## src/rtl/extender_if.sv

```systemverilog
// extender_if -- groups the extender's data signals into one bundle.
//
// Signals:
//   Imm16      [15:0]  immediate field to be extended
//   ExtRes             extension mode (0 = zero-extend, 1 = sign-extend)
//   ExtResult  [31:0]  extended immediate, combinational
//   ExtResultQ [31:0]  registered copy of ExtResult
//   ExtNeg             registered flag, 1 when ExtResultQ is negative
//
// The master drives the immediate and the mode and observes the results.
// The slave is the extender itself.
interface extender_if;
  logic [15:0] Imm16;
  logic        ExtRes;
  logic [31:0] ExtResult;
  logic [31:0] ExtResultQ;
  logic        ExtNeg;

  modport master (
    output Imm16,
    output ExtRes,
    input  ExtResult,
    input  ExtResultQ,
    input  ExtNeg
  );

  modport slave (
    input  Imm16,
    input  ExtRes,
    output ExtResult,
    output ExtResultQ,
    output ExtNeg
  );
endinterface

```

## src/rtl/extender.sv

```systemverilog
// extender -- widens a 16-bit immediate to 32 bits.
//
// Ports:
//   clk    in   single clock, registered outputs update on its rising edge
//   reset  in   synchronous, active-high; clears ExtResultQ and ExtNeg only
//   bus    slave modport of extender_if:
//            Imm16, ExtRes in; ExtResult (combinational), ExtResultQ and
//            ExtNeg (registered, one-cycle latency) out
//
// ExtResult never depends on clk or reset; it follows its inputs even while
// reset is held.
module extender (
  input  logic           clk,
  input  logic           reset,
  extender_if.slave      bus
);

  logic [31:0] extResult_s;
  logic [31:0] extResultQ_r;
  logic        extNeg_r;

  // Upper half is either all zeros or 16 copies of the immediate's sign bit.
  function automatic logic [31:0] extendImm(input logic [15:0] imm,
                                            input logic        signMode);
    logic [15:0] upper;
    if (signMode) begin
      upper = {16{imm[15]}};
    end else begin
      upper = 16'h0000;
    end
    return {upper, imm};
  endfunction

  // Combinational extension of the current immediate.
  always_comb begin
    extResult_s = extendImm(bus.Imm16, bus.ExtRes);
  end

  // Registered copy of the result and its sign flag; reset wins over the load.
  always_ff @(posedge clk) begin
    if (reset) begin
      extResultQ_r <= 32'h0000_0000;
      extNeg_r     <= 1'b0;
    end else begin
      extResultQ_r <= extResult_s;
      extNeg_r     <= extResult_s[31];
    end
  end

  assign bus.ExtResult  = extResult_s;
  assign bus.ExtResultQ = extResultQ_r;
  assign bus.ExtNeg     = extNeg_r;

endmodule

```

## src/flat_wrapper.sv

```systemverilog
// flat-port wrapper written by rule: the top's interface ports become plain ports
module extender_flat 
  (clk, reset, bus_Imm16, bus_ExtRes, bus_ExtResult, bus_ExtResultQ, bus_ExtNeg);
  extender_if bus_i ();
  input  logic clk;
  input  logic reset;
  input wire logic [$bits(bus_i.Imm16)-1:0] bus_Imm16;
  input wire logic [$bits(bus_i.ExtRes)-1:0] bus_ExtRes;
  output wire logic [$bits(bus_i.ExtResult)-1:0] bus_ExtResult;
  output wire logic [$bits(bus_i.ExtResultQ)-1:0] bus_ExtResultQ;
  output wire logic [$bits(bus_i.ExtNeg)-1:0] bus_ExtNeg;
  assign bus_i.Imm16 = bus_Imm16;
  assign bus_i.ExtRes = bus_ExtRes;
  assign bus_ExtResult = bus_i.ExtResult;
  assign bus_ExtResultQ = bus_i.ExtResultQ;
  assign bus_ExtNeg = bus_i.ExtNeg;
  extender u_core (.clk(clk), .reset(reset), .bus(bus_i));
endmodule
```

## config.mk

```make
export PLATFORM = asap7
export DESIGN_NAME = extender_flat
export DESIGN_NICKNAME = d
export VERILOG_FILES = /design/src/rtl/extender_if.sv /design/src/rtl/extender.sv /design/src/flat_wrapper.sv
export SDC_FILE = /design/constraint.sdc
export NUM_CORES = 1
export LEC_CHECK = 0
export ABC_CLOCK_PERIOD_IN_PS = 115
export BUFFER_PORTS_ARGS = -buffer_cell BUFx2_ASAP7_75t_R
export CAP_MARGIN = 30
export CORE_MARGIN = 1
export CORE_UTILIZATION = 35
export CORNER = TC
export DETAILED_ROUTE_END_ITERATION = 10
export PLACE_DENSITY_LB_ADDON = 0.15
export SLEW_MARGIN = 30
export SYNTH_ARGS = -nofsm -noshare
export SYNTH_HDL_FRONTEND = slang
export SYNTH_SLANG_ARGS = --single-unit
```

## constraint.sdc

```tcl
# times in ps, capacitances in fF
create_clock -name clk -period 115 [get_ports clk]
set_input_delay 11.5 -clock clk [delete_from_list [all_inputs] [get_ports clk]]
set_output_delay 11.5 -clock clk [all_outputs]
set_load 3 [all_outputs]
```

=== Word level (Yosys, flattened, before mapping) ===
Index checks and enable logic that the tools add are counted.

* Output and inout port bits: 65
* Input port bits: 19
* Word-level logic and storage cells: 3
* Flip-flop bits (word level): 33

* Mux-type cells: 1

{| class="wikitable"
|+ Operators by type and width
! kind !! number
|-
| two-way mux 16 bit || 1
|}

=== Depth between registers and ports, before layout ===
Gate-level depths: netlist of the first run.

* Depth in word-level cells: 1
* Gate-level depth with buffers: 3
* Depth with buffers taken out: 2

=== Worst setup path before layout of the first run ===
OpenSTA, ideal clock, no wires.

* Kind: register -> output
* Start point: register, netlist name u_core.bus.ExtResultQ[30]
* End point: output port bus_ExtResultQ[16]
* Stages on the path, launching flop included: 3
* Data arrival time: 138.9 ps
* Data required time: 103.5 ps
* Buffers on the path: 1
* Slack: -35.4 ps
* Path through: DFFHQNx1 > INVx1 > BUFx2

{| class="wikitable"
|+ RTL lines
! element !! line !! RTL
|-
| end, declared || flat_wrapper.sv:10 || <nowiki>output wire logic [$bits(bus_i.ExtResultQ)-1:0] bus_ExtResultQ;</nowiki>
|}

==> run summary, run 1 <==
Along the worst path, the maximum fanout reaches 17. The number of placed cells counting well taps is 178, and the number of cells produced by synthesis is 101. The total overflow left after global routing is 0. The number of buffers on the longest clock path is 2, and the switching fraction of total power is 28.1%. The number of top-level pins was 84. TritonCTS built the clock tree.

Area of the placeable core: 32.5 um2. The root cell of the clock tree was BUFx2. At the worst endpoint, the required time is 104 ps.

The largest stage delay on the critical path is 60 ps, and the count of pins over their slew limit is 0. For the pin with the worst max-slew slack, the measured transition is 41.5 ps. Counting instances, the worst hold path has a depth of 3.

In this run the static leakage power is 17.3 nW. For the detailed-route via count, the log shows 885. STA puts the critical path data arrival time at 161 ps.

The final critical-path setup slack was -57.1 ps; the share of total power in the clock network was 27.5%. Total number of H-tree levels: 1. The layout has 167 filler cells. Once the floorplan was initialized, standard cells occupied 36.0% of the core.

The worst slack at placement is -4.59 ps. The final reports fail on setup timing. The first routing iteration left 0 violations. Mean number of vias per cell: 4.15. For the number of diodes added for antenna fixing, the log shows 0.

Entering global routing, the biggest net connects 18 pins. The synthesized netlist devotes 0% of its cell area to XOR and XNOR gates. Summed over all nets, the switching power comes to 0.000121 W. Across the run, the number of max-cap violations was 0.

In this run the remaining antenna-violating nets after routing total 0. For the via count of the first global-routing pass, the log shows 994. The worst setup path is captured at a primary output. Path type of the worst setup path: flop to primary output. The post-route clock period utilization is 150%.

The clock-pin slew of the registers on the worst-case setup and hold paths is 29 ps. The floorplan step set the die height to 7.78 um. The run finished, with violations left. The smallest clock period supported by the final layout is computed as 172 ps. Launch point of the critical path: u_core.bus.ExtResultQ[30]. A synthesized cell averages 0.116 um2. Sequential elements use 42.4% of the synthesized area. The post-route netlist has 80.7% of its cells at a drive strength greater than 1. The startpoint of the most critical hold path was bus_Imm16[15]. The final setup violation count came out at 33.

In this run, synthesis produced a sequential element count of 17. The register with the most flip-flops in the layout has 17 of them. TritonCTS created 3 clock buffers. The global-route wire length before repair was 380 um. In this run the tightest slew margin relative to its limit is 87.0%. Setup repair after global routing could not meet its margin everywhere. The classification of the worst-slack hold path is input port to flop. The path with the worst hold slack has its endpoint at u_core.bus.ExtResultQ[15]. After the flow finishes, the layout carries non-filler instances totaling 213.

The logs give 0 for the hold violation total from the final report and 1 for the number of warnings printed during yosys synthesis. In this run the power density over the cells is 23500 nW/um2. Walking the worst path, the cells encountered are INVx3, BUFx2. Wires add up to 244 um.

The number of setup buffers added after CTS is 0. The worst setup path is launched from a flop. Total iterations of the first detailed-routing run: 1. For the final routed database, the setup TNS stands at -1359 ps. After Yosys synthesis, full adders, half adders and majority gates account for 0% of the synthesized area.

The logs give 11.7 um2 for the post-synthesis cell area and 21 for the row count. VDD sags by at most 0.0131 V. Based on the critical path, the design can be clocked at up to 5810 MHz. For this run, the post-layout net count is 191.

The run gives 0.000428 W as the sum of internal, switching and leakage power. Cell internal power was estimated by the tool at 0.000308 W. The area fraction in and, or, nand and nor cells after synthesis was 19.0%; the count of buffer and inverter cells on the critical path was 2. Input and output buffers added on the ports amount to 83. Dividing the detail-routed wire length by the instance count gives 1.15 um. In this run the horizontal extent of the chip is 7.78 um. The share of total power dissipated in combinational logic is 30.0%. The tools report the number of distinct library cells after synthesis as 7. The largest family of logic cells by synthesized area is buffers and inverters.

Layout overhead on the synthesized area: 55.9%. The compound-gate portion of the synthesized area works out to 0%. After detailed routing, the number of remaining DRC violations is 0.

The total clock sinks was 17. The floorplan step defined a die boundary enclosing 60.5 um2. The final weighted congestion in routability-driven placement is 0.508. The total routing usage reported by global routing came out at 5.00%.

The total nets after synthesis is 120. The kind of cell adding the most delay to the critical path was flip-flops. The run gives 42.5% as the sequential cell fraction of total power. The critical-path cell with the highest stage delay is DFFHQNx1. The post-DP HPWL was 192 um.
power groups by stage:
| stage | clock network, W | logic (W) | registers [W] |
|---|---|---|---|
| floorplan | 0 | 0.0000858 | 0.000189 |
| global placement | 0 | 0.000108 | 0.000189 |
| detailed placement | 0 | 0.000109 | 0.000189 |
| CTS | 0.000121 | 0.000129 | 0.000182 |
| global route | 0.000125 | 0.000134 | 0.000182 |
| finish | 0.000118 | 0.000129 | 0.000182 |
synthesized netlist by cell type:
cell type | count | area [um2]
INVx4 | 1 | 0.0875
AND2x4 | 11 | 1.60
BUFx2 | 47 | 3.43
INVx1 | 17 | 0.744
DFFHQNx1 | 17 | 4.96
AND2x2 | 7 | 0.612
BUFx12f | 1 | 0.262
how the worst max path moves through the flow:
stage                                     to  slack, ps  depth (start not counted)
final                     bus_ExtResultQ[23]        -57                          2
after global routing      bus_ExtResultQ[28]        -66                          2
after CTS                 bus_ExtResultQ[19]        -59                          2
after detailed placement  bus_ExtResultQ[21]         -5                          2
after global placement    bus_ExtResultQ[24]         -3                          2
after floorplan           bus_ExtResultQ[16]         -6                          2
layer usage:
layer | share of wire (%) | track usage [%] | vias up | wire, um
M7 | 0 | 0 | - | 0
M6 | 0 | 0 | 0 | 0
M5 | 10 | 3.56 | 0 | 25
M4 | 20 | 4.83 | 36 | 50
M3 | 43 | 9.91 | 88 | 104
M2 | 26 | 6.73 | 385 | 64
M1 | - | - | 376 | -
kinds of logic after synthesis:
logic type    after synthesis
buf+inv                    66
flops                      17
simple gates               18
final cells by class:
cell class	count	area, um2	area share [%]
inverters	18	0.860	4.72
multi-input cells	18	2.22	12.2
clock buffers	4	0.423	2.32
repair buffers	114	8.54	46.9
well taps	42	1.22	6.72
flip-flops and latches	17	4.96	27.2
metrics by stage:
stage | hold slack, ps | util [%] | area (um2)
finish | 3.85 | 56.2 | 18.2
detailed placement | 35.0 | 47.2 | 15.3
global placement | 34.7 | 47.2 | 15.3
floorplan | 16.2 | - | 12.0
CTS | 0.409 | 55.9 | 18.2
global route | 1.86 | 56.2 | 18.2
layout by cell type (no fill, tap or decap), drive strengths merged:
cell type	n
AND2	18
DFFHQN	17
INV	18
BUF	118
what timing repair did:
item	4_1_cts	5_1_grt
pin swaps	0	0
resized for setup	16	0
hold buffers	30	1
endpoints found under the setup margin	33	33
hold endpoints to repair	16	1
(Power assumes the default switching activity.)
==> inputs of run 2 (changes only) <==
- ABC_AREA: unset -> 1
- CORE_UTILIZATION: 35 -> 36
==> run 2 against run 1 <==
- the run still ends with setup timing unresolved
- sequential share of layout area fell by 1.6 points
- largest cell class unchanged
- via count rose by 8.9%
- clock power barely moved
- first-iteration DRC count rose by 4
- area after synthesis rose by 7.4%
- total power rose by 1.3%
==> run summary, run 2 <==
The startpoint of the most critical hold path is bus_Imm16[15]. The logs give 118 (+17%) for the number of cells produced by synthesis and 104 ps (about the same) for the worst path required time. The classification of the worst-slack hold path was input port to flop. The sum of internal, switching and leakage power was 0.000434 W (+1.3%); the number of placed cells counting well taps was 197 (+11%).

The final weighted congestion in routability-driven placement is 0.535 (+5.3%). The library cell used most frequently in the layout, excluding fill and tap cells, is BUFx2. For the number of inserted filler cells in the final layout, the log shows 193 (+16%). The most used flip-flop cell after synthesis is DFFHQNx1. The run gives 1038 (+4.4%) as the via count of the first global-routing pass.

The tools report the total clock sinks as 17 (unchanged). The endpoint class of the critical path is a primary output. The row count was 21 (unchanged). The tools report the final setup violation count as 33 (unchanged). Setup repair after global routing could not meet its margin everywhere.

The share of flip-flops with an asynchronous set or reset is 0% (unchanged), and the post-route worst hold slack is 3.41 ps (-0.449 ps). The die outline height works out to 7.91 um (+1.6%). The post-detailed-route count of antenna-violating nets is 0 (unchanged), and the number of buffers created by CTS is 3 (unchanged). For the residual DRC count, the log shows 0 (unchanged).

The worst hold path terminates at u_core.bus.ExtResultQ[15]. The initial detailed-routing violation count came out at 4 (+4). The largest individual stage delay along the critical path comes from the cell DFFHQNx1. The largest stage delay on the critical path came out at 60 ps (about the same). The run gives 2 (unchanged) as the number of buffers on the longest clock path. Among all cell types in the netlist, the one instantiated most often is BUFx2.

The total routing usage reported by global routing was 5.06% (+0.055 points). The library cell with the largest summed area after synthesis was DFFHQNx1. Kind of launch point of the worst setup path: a flop. The final critical-path setup slack came out at -57.3 ps (-0.286 ps). The hold violation total from the final report was 0 (unchanged). The per-cell routed wire length came out at 1.09 um (-4.9%). TritonCTS built the clock tree. The pin count of the biggest net entering global routing is 18 (unchanged), and the largest fanout on the critical path is 17 (unchanged). The tools report the launch point of the critical path as u_core.bus.ExtResultQ[30]. The share of layout cells above drive strength 1 is 70.8% (-9.9 points). The width of the die came out at 7.91 um (+1.6%). The count of pins over their slew limit is 0 (unchanged), and the total nets after synthesis is 137 (+14%).

The tools report the count of nets after finishing as 212 (+11%). The total iterations of the first detailed-routing run came out at 3 (+2). The fraction of post-synthesis cell area in the top cell type by area works out to 39.5% (-2.9 points).

The flow ran to the end, but the final reports show violations. For the total wirelength of the detailed-routed design, the log shows 255 um (+4.5%). Clock-pin slew of the registers on the worst-case setup and hold paths: 30 ps (about the same). Ranked by total cell area, the synthesized netlist is headed by DFFHQNx1 (39%), BUFx2 (27%), INVx1 (12%), NOR2x2 (12%), NOR2x1 (4.9%).

The number of flip-flops and latches in the synthesized netlist is 17 (unchanged). The global-route wire length before repair is 393 um (+3.4%). The path type of the worst setup path was flop to primary output. The count of buffer and inverter cells on the critical path was 2 (unchanged); the register area share after synthesis was 39.5% (-2.9 points).

The pin slew with the least headroom to its limit is 40.8 ps (-0.705 ps), and the global-route congestion overflow total is 0 (unchanged). In the layout the commonest cells are BUFx2 (102), INVx1 (32), BUFx3 (18). The final reports fail on setup timing. The number of buffers inserted by port buffering is 83 (unchanged). The signal on the critical path passes through INVx3, BUFx2. The clock period minus worst slack works out to 172 ps (+0.286 ps).

The worst slack at placement was -4.75 ps (-0.163 ps). Effective utilization at floorplan: 38.0% (+1.9 points). The run gives 33.1 um2 (+1.9%) as the area of the placeable core. The cell sitting at the root of the clock tree is a BUFx2.

The kind of cell adding the most delay to the critical path was flip-flops. The flip-flop count of the largest register after layout was 17 (unchanged); the non-filler instance count after layout was 234 (+9.9%). The data arrival time of the critical path is 161 ps (about the same). Mean number of vias per cell: 4.12 (-0.85%). For the number of warnings printed during yosys synthesis, the log shows 1 (unchanged). The run gives 84 (unchanged) as the number of top-level pins. The detailed-route via count was 964 (+8.9%).

Cell leakage power: 17.0 nW (-1.5%). Mean instance size in the synthesized netlist: 0.106 um2 (-8.1%). Cell area power density: 22400 nW/um2 (-4.6%). The die outline area is 62.5 um2 (+3.2%), and the total number of H-tree levels is 1 (unchanged). The number of distinct library cells after synthesis was 7 (unchanged). The highest achievable clock rate was 5800 MHz (-0.17%).

The headroom to the max-slew limit came out at 87.3% (+0.22 points). The run gives 211 um (+9.7%) as the post-DP HPWL. The post-route clock period utilization was 150% (+0.25 points).

The layout overhead on the synthesized area came out at 54.2%. The count of maximum capacitance violations was 0 (unchanged); the peak supply drop was 0.0126 V (-3.5%). Worst hold path stage count: 4 (+1).

The tools report the number of diodes added for antenna fixing as 0 (unchanged). After synthesis, the most frequently instantiated cells are BUFx2 (47), INVx1 (34), DFFHQNx1 (17). The post-synthesis cell area was 12.6 um2 (+7.4%).
run 2: cell types whose count changed in the layout (fill, tap and decap cells not counted), sizes merged:
cell	before	now
INV	18	35
NOR2	0	17
AND2	18	0
NAND2	0	1
BUF	118	122
run 2: stage by stage:
stage | TNS [ps] | instance area [um2] | utilization, %
floorplan | -90.0 | 12.6 | -
global placement | -84.2 | 16.2 | 49.1
detailed placement | -137 | 16.2 | 49.1
CTS | -1457 | 19.3 | 58.3
global route | -1635 | 19.4 | 58.6
finish | -1371 | 19.4 | 58.6
run 2: layer usage:
layer / track usage (%) / wire length (um) / up-vias
M2: 6.26 / 60 / 399
M4: 4.82 / 41 / 55
M1: - / - / 418
M6: 0 / 0 / 0
M5: 3.36 / 37 / 0
M7: 0 / 0 / -
M3: 10.7 / 114 / 92
run 2: final cells by class:
type | count | area [um2] | area share [%]
Multi-Input combinational cell | 18 | 2.22 | 11.4
Timing Repair inverter | 1 | 0.0583 | 0.301
Tap cell | 42 | 1.22 | 6.33
Timing Repair Buffer | 118 | 8.94 | 46.2
Clock buffer | 4 | 0.423 | 2.18
Inverter | 34 | 1.55 | 7.98
Sequential cell | 17 | 4.96 | 25.6
run 2: repair_timing:
action / 4_1_cts / 5_1_grt
setup buffers: 0 / 0
hold buffers: 31 / 1
hold endpoints to repair: 16 / 4
setup endpoints to repair: 49 / 33
gates cloned: 1 / 0
gates resized for setup: 19 / 0
run 2: logic make-up after synthesis:
logic type             Yosys count  synth area share [%]
flip-flops                      17                  39.5
AND/OR/NAND/NOR                 18                  17.2
buffers and inverters           83                  43.3
run 2: tightest hold or removal path: stages:
cell,delay (ps)
BUFx2,19
BUFx2,19
INVx1,7
NOR2x1,8
run 2: power breakdown:
group	leakage, nW	switching, W	total, W	internal [W]
clock network	0.512	0.0000540	0.000117	0.0000632
logic	12.7	0.0000726	0.000135	0.0000624
registers	3.87	0.00000259	0.000182	0.000179
total	17.0	0.000129	0.000434	0.000305
run 2: worst max-delay path by stage:
stage | to | slack [ps] | depth (start not counted)
2_1_floorplan | bus_ExtResultQ[16] | -6 | 2
3_3_place_gp | bus_ExtResult[17] | -3 | 4
3_5_place_dp | bus_ExtResult[21] | -5 | 4
4_1_cts | bus_ExtResultQ[20] | -60 | 2
5_1_grt | bus_ExtResultQ[29] | -66 | 2
6_report | bus_ExtResultQ[29] | -57 | 2
==> inputs of run 3 (changes only) <==
- CELL_PAD_IN_SITES_DETAIL_PLACEMENT: unset -> 0
- CELL_PAD_IN_SITES_GLOBAL_PLACEMENT: unset -> 1
- CORE_ASPECT_RATIO: unset -> 1.25
- CORE_UTILIZATION: 36 -> 24
==> run 3 against run 2 <==
- total power increased by 0.85%
- largest cell class unchanged
- final cell count increased by 7.7%
- clock power about the same
- highest routed layer unchanged
- the run still ends with setup timing unresolved
- flip-flop and latch count unchanged
- maximum frequency decreased by 0.45%
- first-iteration DRC count increased to 3.0 times the previous value
- non-clock buffer count increased by 2
- cell area increased by 3.6%
- sequential power about the same
==> run summary, run 3 (synthesis gave the netlist of run 2 again) <==
The number of buffers created by CTS is 3 (unchanged). The headroom to the max-slew limit came out at 88.5% (+1.3 points). Worst hold path stage count: 4 (unchanged). The cell area power density is 21800 nW/um2 (-2.7%). The largest fanout on the critical path was 17 (unchanged). The M2 global-route usage is 5.63% (-0.62 points), and the via count of the first global-routing pass is 1090 (+5.0%).

The number of diodes added for antenna fixing is 0 (unchanged). The die outline height is 10.1 um (+28%), and the clock period minus worst slack is 173 ps (+0.783 ps). The path class of the tightest hold or removal check is input port to flop. The highest achievable clock rate came out at 5780 MHz (-0.45%). For the area of the placeable core, the log shows 50.3 um2 (+52%).

The number of buffers inserted by port buffering is 83 (unchanged). The count of buffer and inverter cells on the critical path works out to 2 (unchanged). For the row count, the log shows 29 (+38%). The library cell used most frequently in the layout, excluding fill and tap cells, is BUFx2. The largest stage delay on the critical path is 60 ps (about the same).

The cell family contributing the most delay on the critical path is flip-flops. The M4 track demand over resource is 3.01% (-1.8 points). The share of layout cells above drive strength 1 was 71.1% (+0.30 points).

The worst slack at placement was -4.98 ps (-0.224 ps). The tools report the final critical-path setup slack as -58.1 ps (-0.783 ps). The worst setup path is captured at a primary output. The global-route congestion overflow total is 0 (unchanged). For the hold violation total from the final report, the log shows 0 (unchanged). Worst path required time: 104 ps (about the same). The kind of launch point of the worst setup path was a flop.

Compared with the post-synthesis result, the final layout area differs by 59.8%. Count of nets after finishing: 214 (+0.94%). The terminating pin of the worst hold path was u_core.bus.ExtResultQ[30]. The per-cell routed wire length works out to 1.05 um (-3.9%).

In the layout the commonest cells are BUFx2 (102), INVx1 (32), BUFx3 (19). The logs give 4.42 ps (+1.01 ps) for the post-route worst hold slack and 39.9% (-19 points) for the share of the core filled with cells in the final layout. The root cell of the clock tree was BUFx2. The tools report the post-DP HPWL as 216 um (+2.4%).

The clock-pin slew of the registers on the worst-case setup and hold paths is 30 ps (about the same). The cell leakage power is 17.4 nW (+2.0%), and the post-detailed-route count of antenna-violating nets is 0 (unchanged). For this design, the slowest cell found on the critical path is DFFHQNx1. The width of the die is 8.47 um (+7.1%), and the total number of H-tree levels is 1 (unchanged). The pin count of the biggest net entering global routing is 18 (unchanged). The total clock sinks was 17 (unchanged); the count of maximum capacitance violations was 0 (unchanged). By startpoint and endpoint, the worst setup path is classified as flop to primary output.

The effective utilization at floorplan came out at 24.9% (-13 points). Traced cell by cell, the critical path runs through INVx3, BUFx2. The busiest layer in global routing was M3.

For the detailed-route via count, the log shows 958 (-0.62%). The residual DRC count was 0 (unchanged). The total wirelength of the detailed-routed design came out at 264 um (+3.5%). The run gives 20.1 um2 (+3.6%) as the final instance area. The flip-flop count of the largest register after layout was 17 (unchanged). Number of top-level pins: 84 (unchanged). Mean number of vias per cell: 3.80 (-7.7%).

The checks that failed: setup timing. The tools report the data arrival time of the critical path as 162 ps (about the same). TritonCTS built the clock tree. The run gives 12 (+8) as the initial detailed-routing violation count.

The pin slew with the least headroom to its limit was 36.7 ps (-4.04 ps). Setup repair after global routing could not meet its margin everywhere. The post-detailed-placement cell area came out at 16.9 um2 (+3.8%).

The final weighted congestion in routability-driven placement was 0.509 (-4.8%). Non-filler instance count after layout: 252 (+7.7%). The post-route clock period utilization is 151% (+0.68 points), and the final setup violation count is 33 (unchanged).

The tools report the launch point of the critical path as u_core.bus.ExtResultQ[30]. The total iterations of the first detailed-routing run is 2 (-1). The number of placed cells counting well taps was 214 (+8.6%).

The logs give 409 um (+4.1%) for the global-route wire length before repair and 0.00466 V (-63%) for the peak supply drop. The M3 demand-to-capacity share in global routing came out at 7.05% (-3.6 points). The flow ran to the end, but the final reports show violations. The startpoint identified for the worst hold timing path is bus_ExtRes. The number of buffers on the longest clock path was 2 (unchanged); the total routing usage reported by global routing was 3.83% (-1.2 points). The count of pins over their slew limit was 0 (unchanged); the die outline area was 85.4 um2 (+37%).
-- run 3: what timing repair did --
| action | CTS | global route |
|---|---|---|
| pin swaps | 0 | 0 |
| cloned | 0 | 1 |
| endpoints found under the hold margin | 16 | 2 |
| gates resized for setup | 17 | 3 |
| hold buffers | 32 | 1 |
| setup buffers | 0 | 0 |
| setup endpoints to repair | 49 | 49 |
-- run 3: stage by stage --
stage	total power, W	TNS [ps]
2_1_floorplan	0.000277	-90.0
3_3_place_gp	0.000304	-77.5
3_5_place_dp	0.000304	-123
4_1_cts	0.000442	-1471
5_1_grt	0.000455	-1648
6_report	0.000438	-1387
-- run 3: how the worst max path moves through the flow --
| stage | end | depth (start not counted) |
|---|---|---|
| after floorplan | bus_ExtResultQ[16] | 2 |
| after CTS | bus_ExtResultQ[27] | 2 |
| after detailed placement | bus_ExtResultQ[27] | 2 |
| after global placement | bus_ExtResultQ[17] | 2 |
| final | bus_ExtResultQ[30] | 2 |
| after global routing | bus_ExtResultQ[20] | 2 |
-- run 3: area by class of cell --
cell class	instances	area, um2
Clock buffer	4	0.423
Fill cell	289	30.3
Inverter	34	1.55
Multi-Input combinational cell	18	2.22
Sequential cell	17	4.96
Tap cell	58	1.69
Timing Repair Buffer	120	9.17
Timing Repair inverter	1	0.0583
-- run 3: report_power, final --
part	internal, W	switching (W)
clock network	0.0000633	0.0000554
registers	0.000179	0.00000262
logic	0.0000642	0.0000731
total	0.000307	0.000131
-- run 3: layer usage --
| layer | routed length [um] | part of all wire (%) |
|---|---|---|
| M7 | 0 | 0 |
| M6 | 0 | 0 |
| M5 | 32 | 12 |
| M4 | 40 | 15 |
| M3 | 111 | 42 |
| M2 | 80 | 30 |
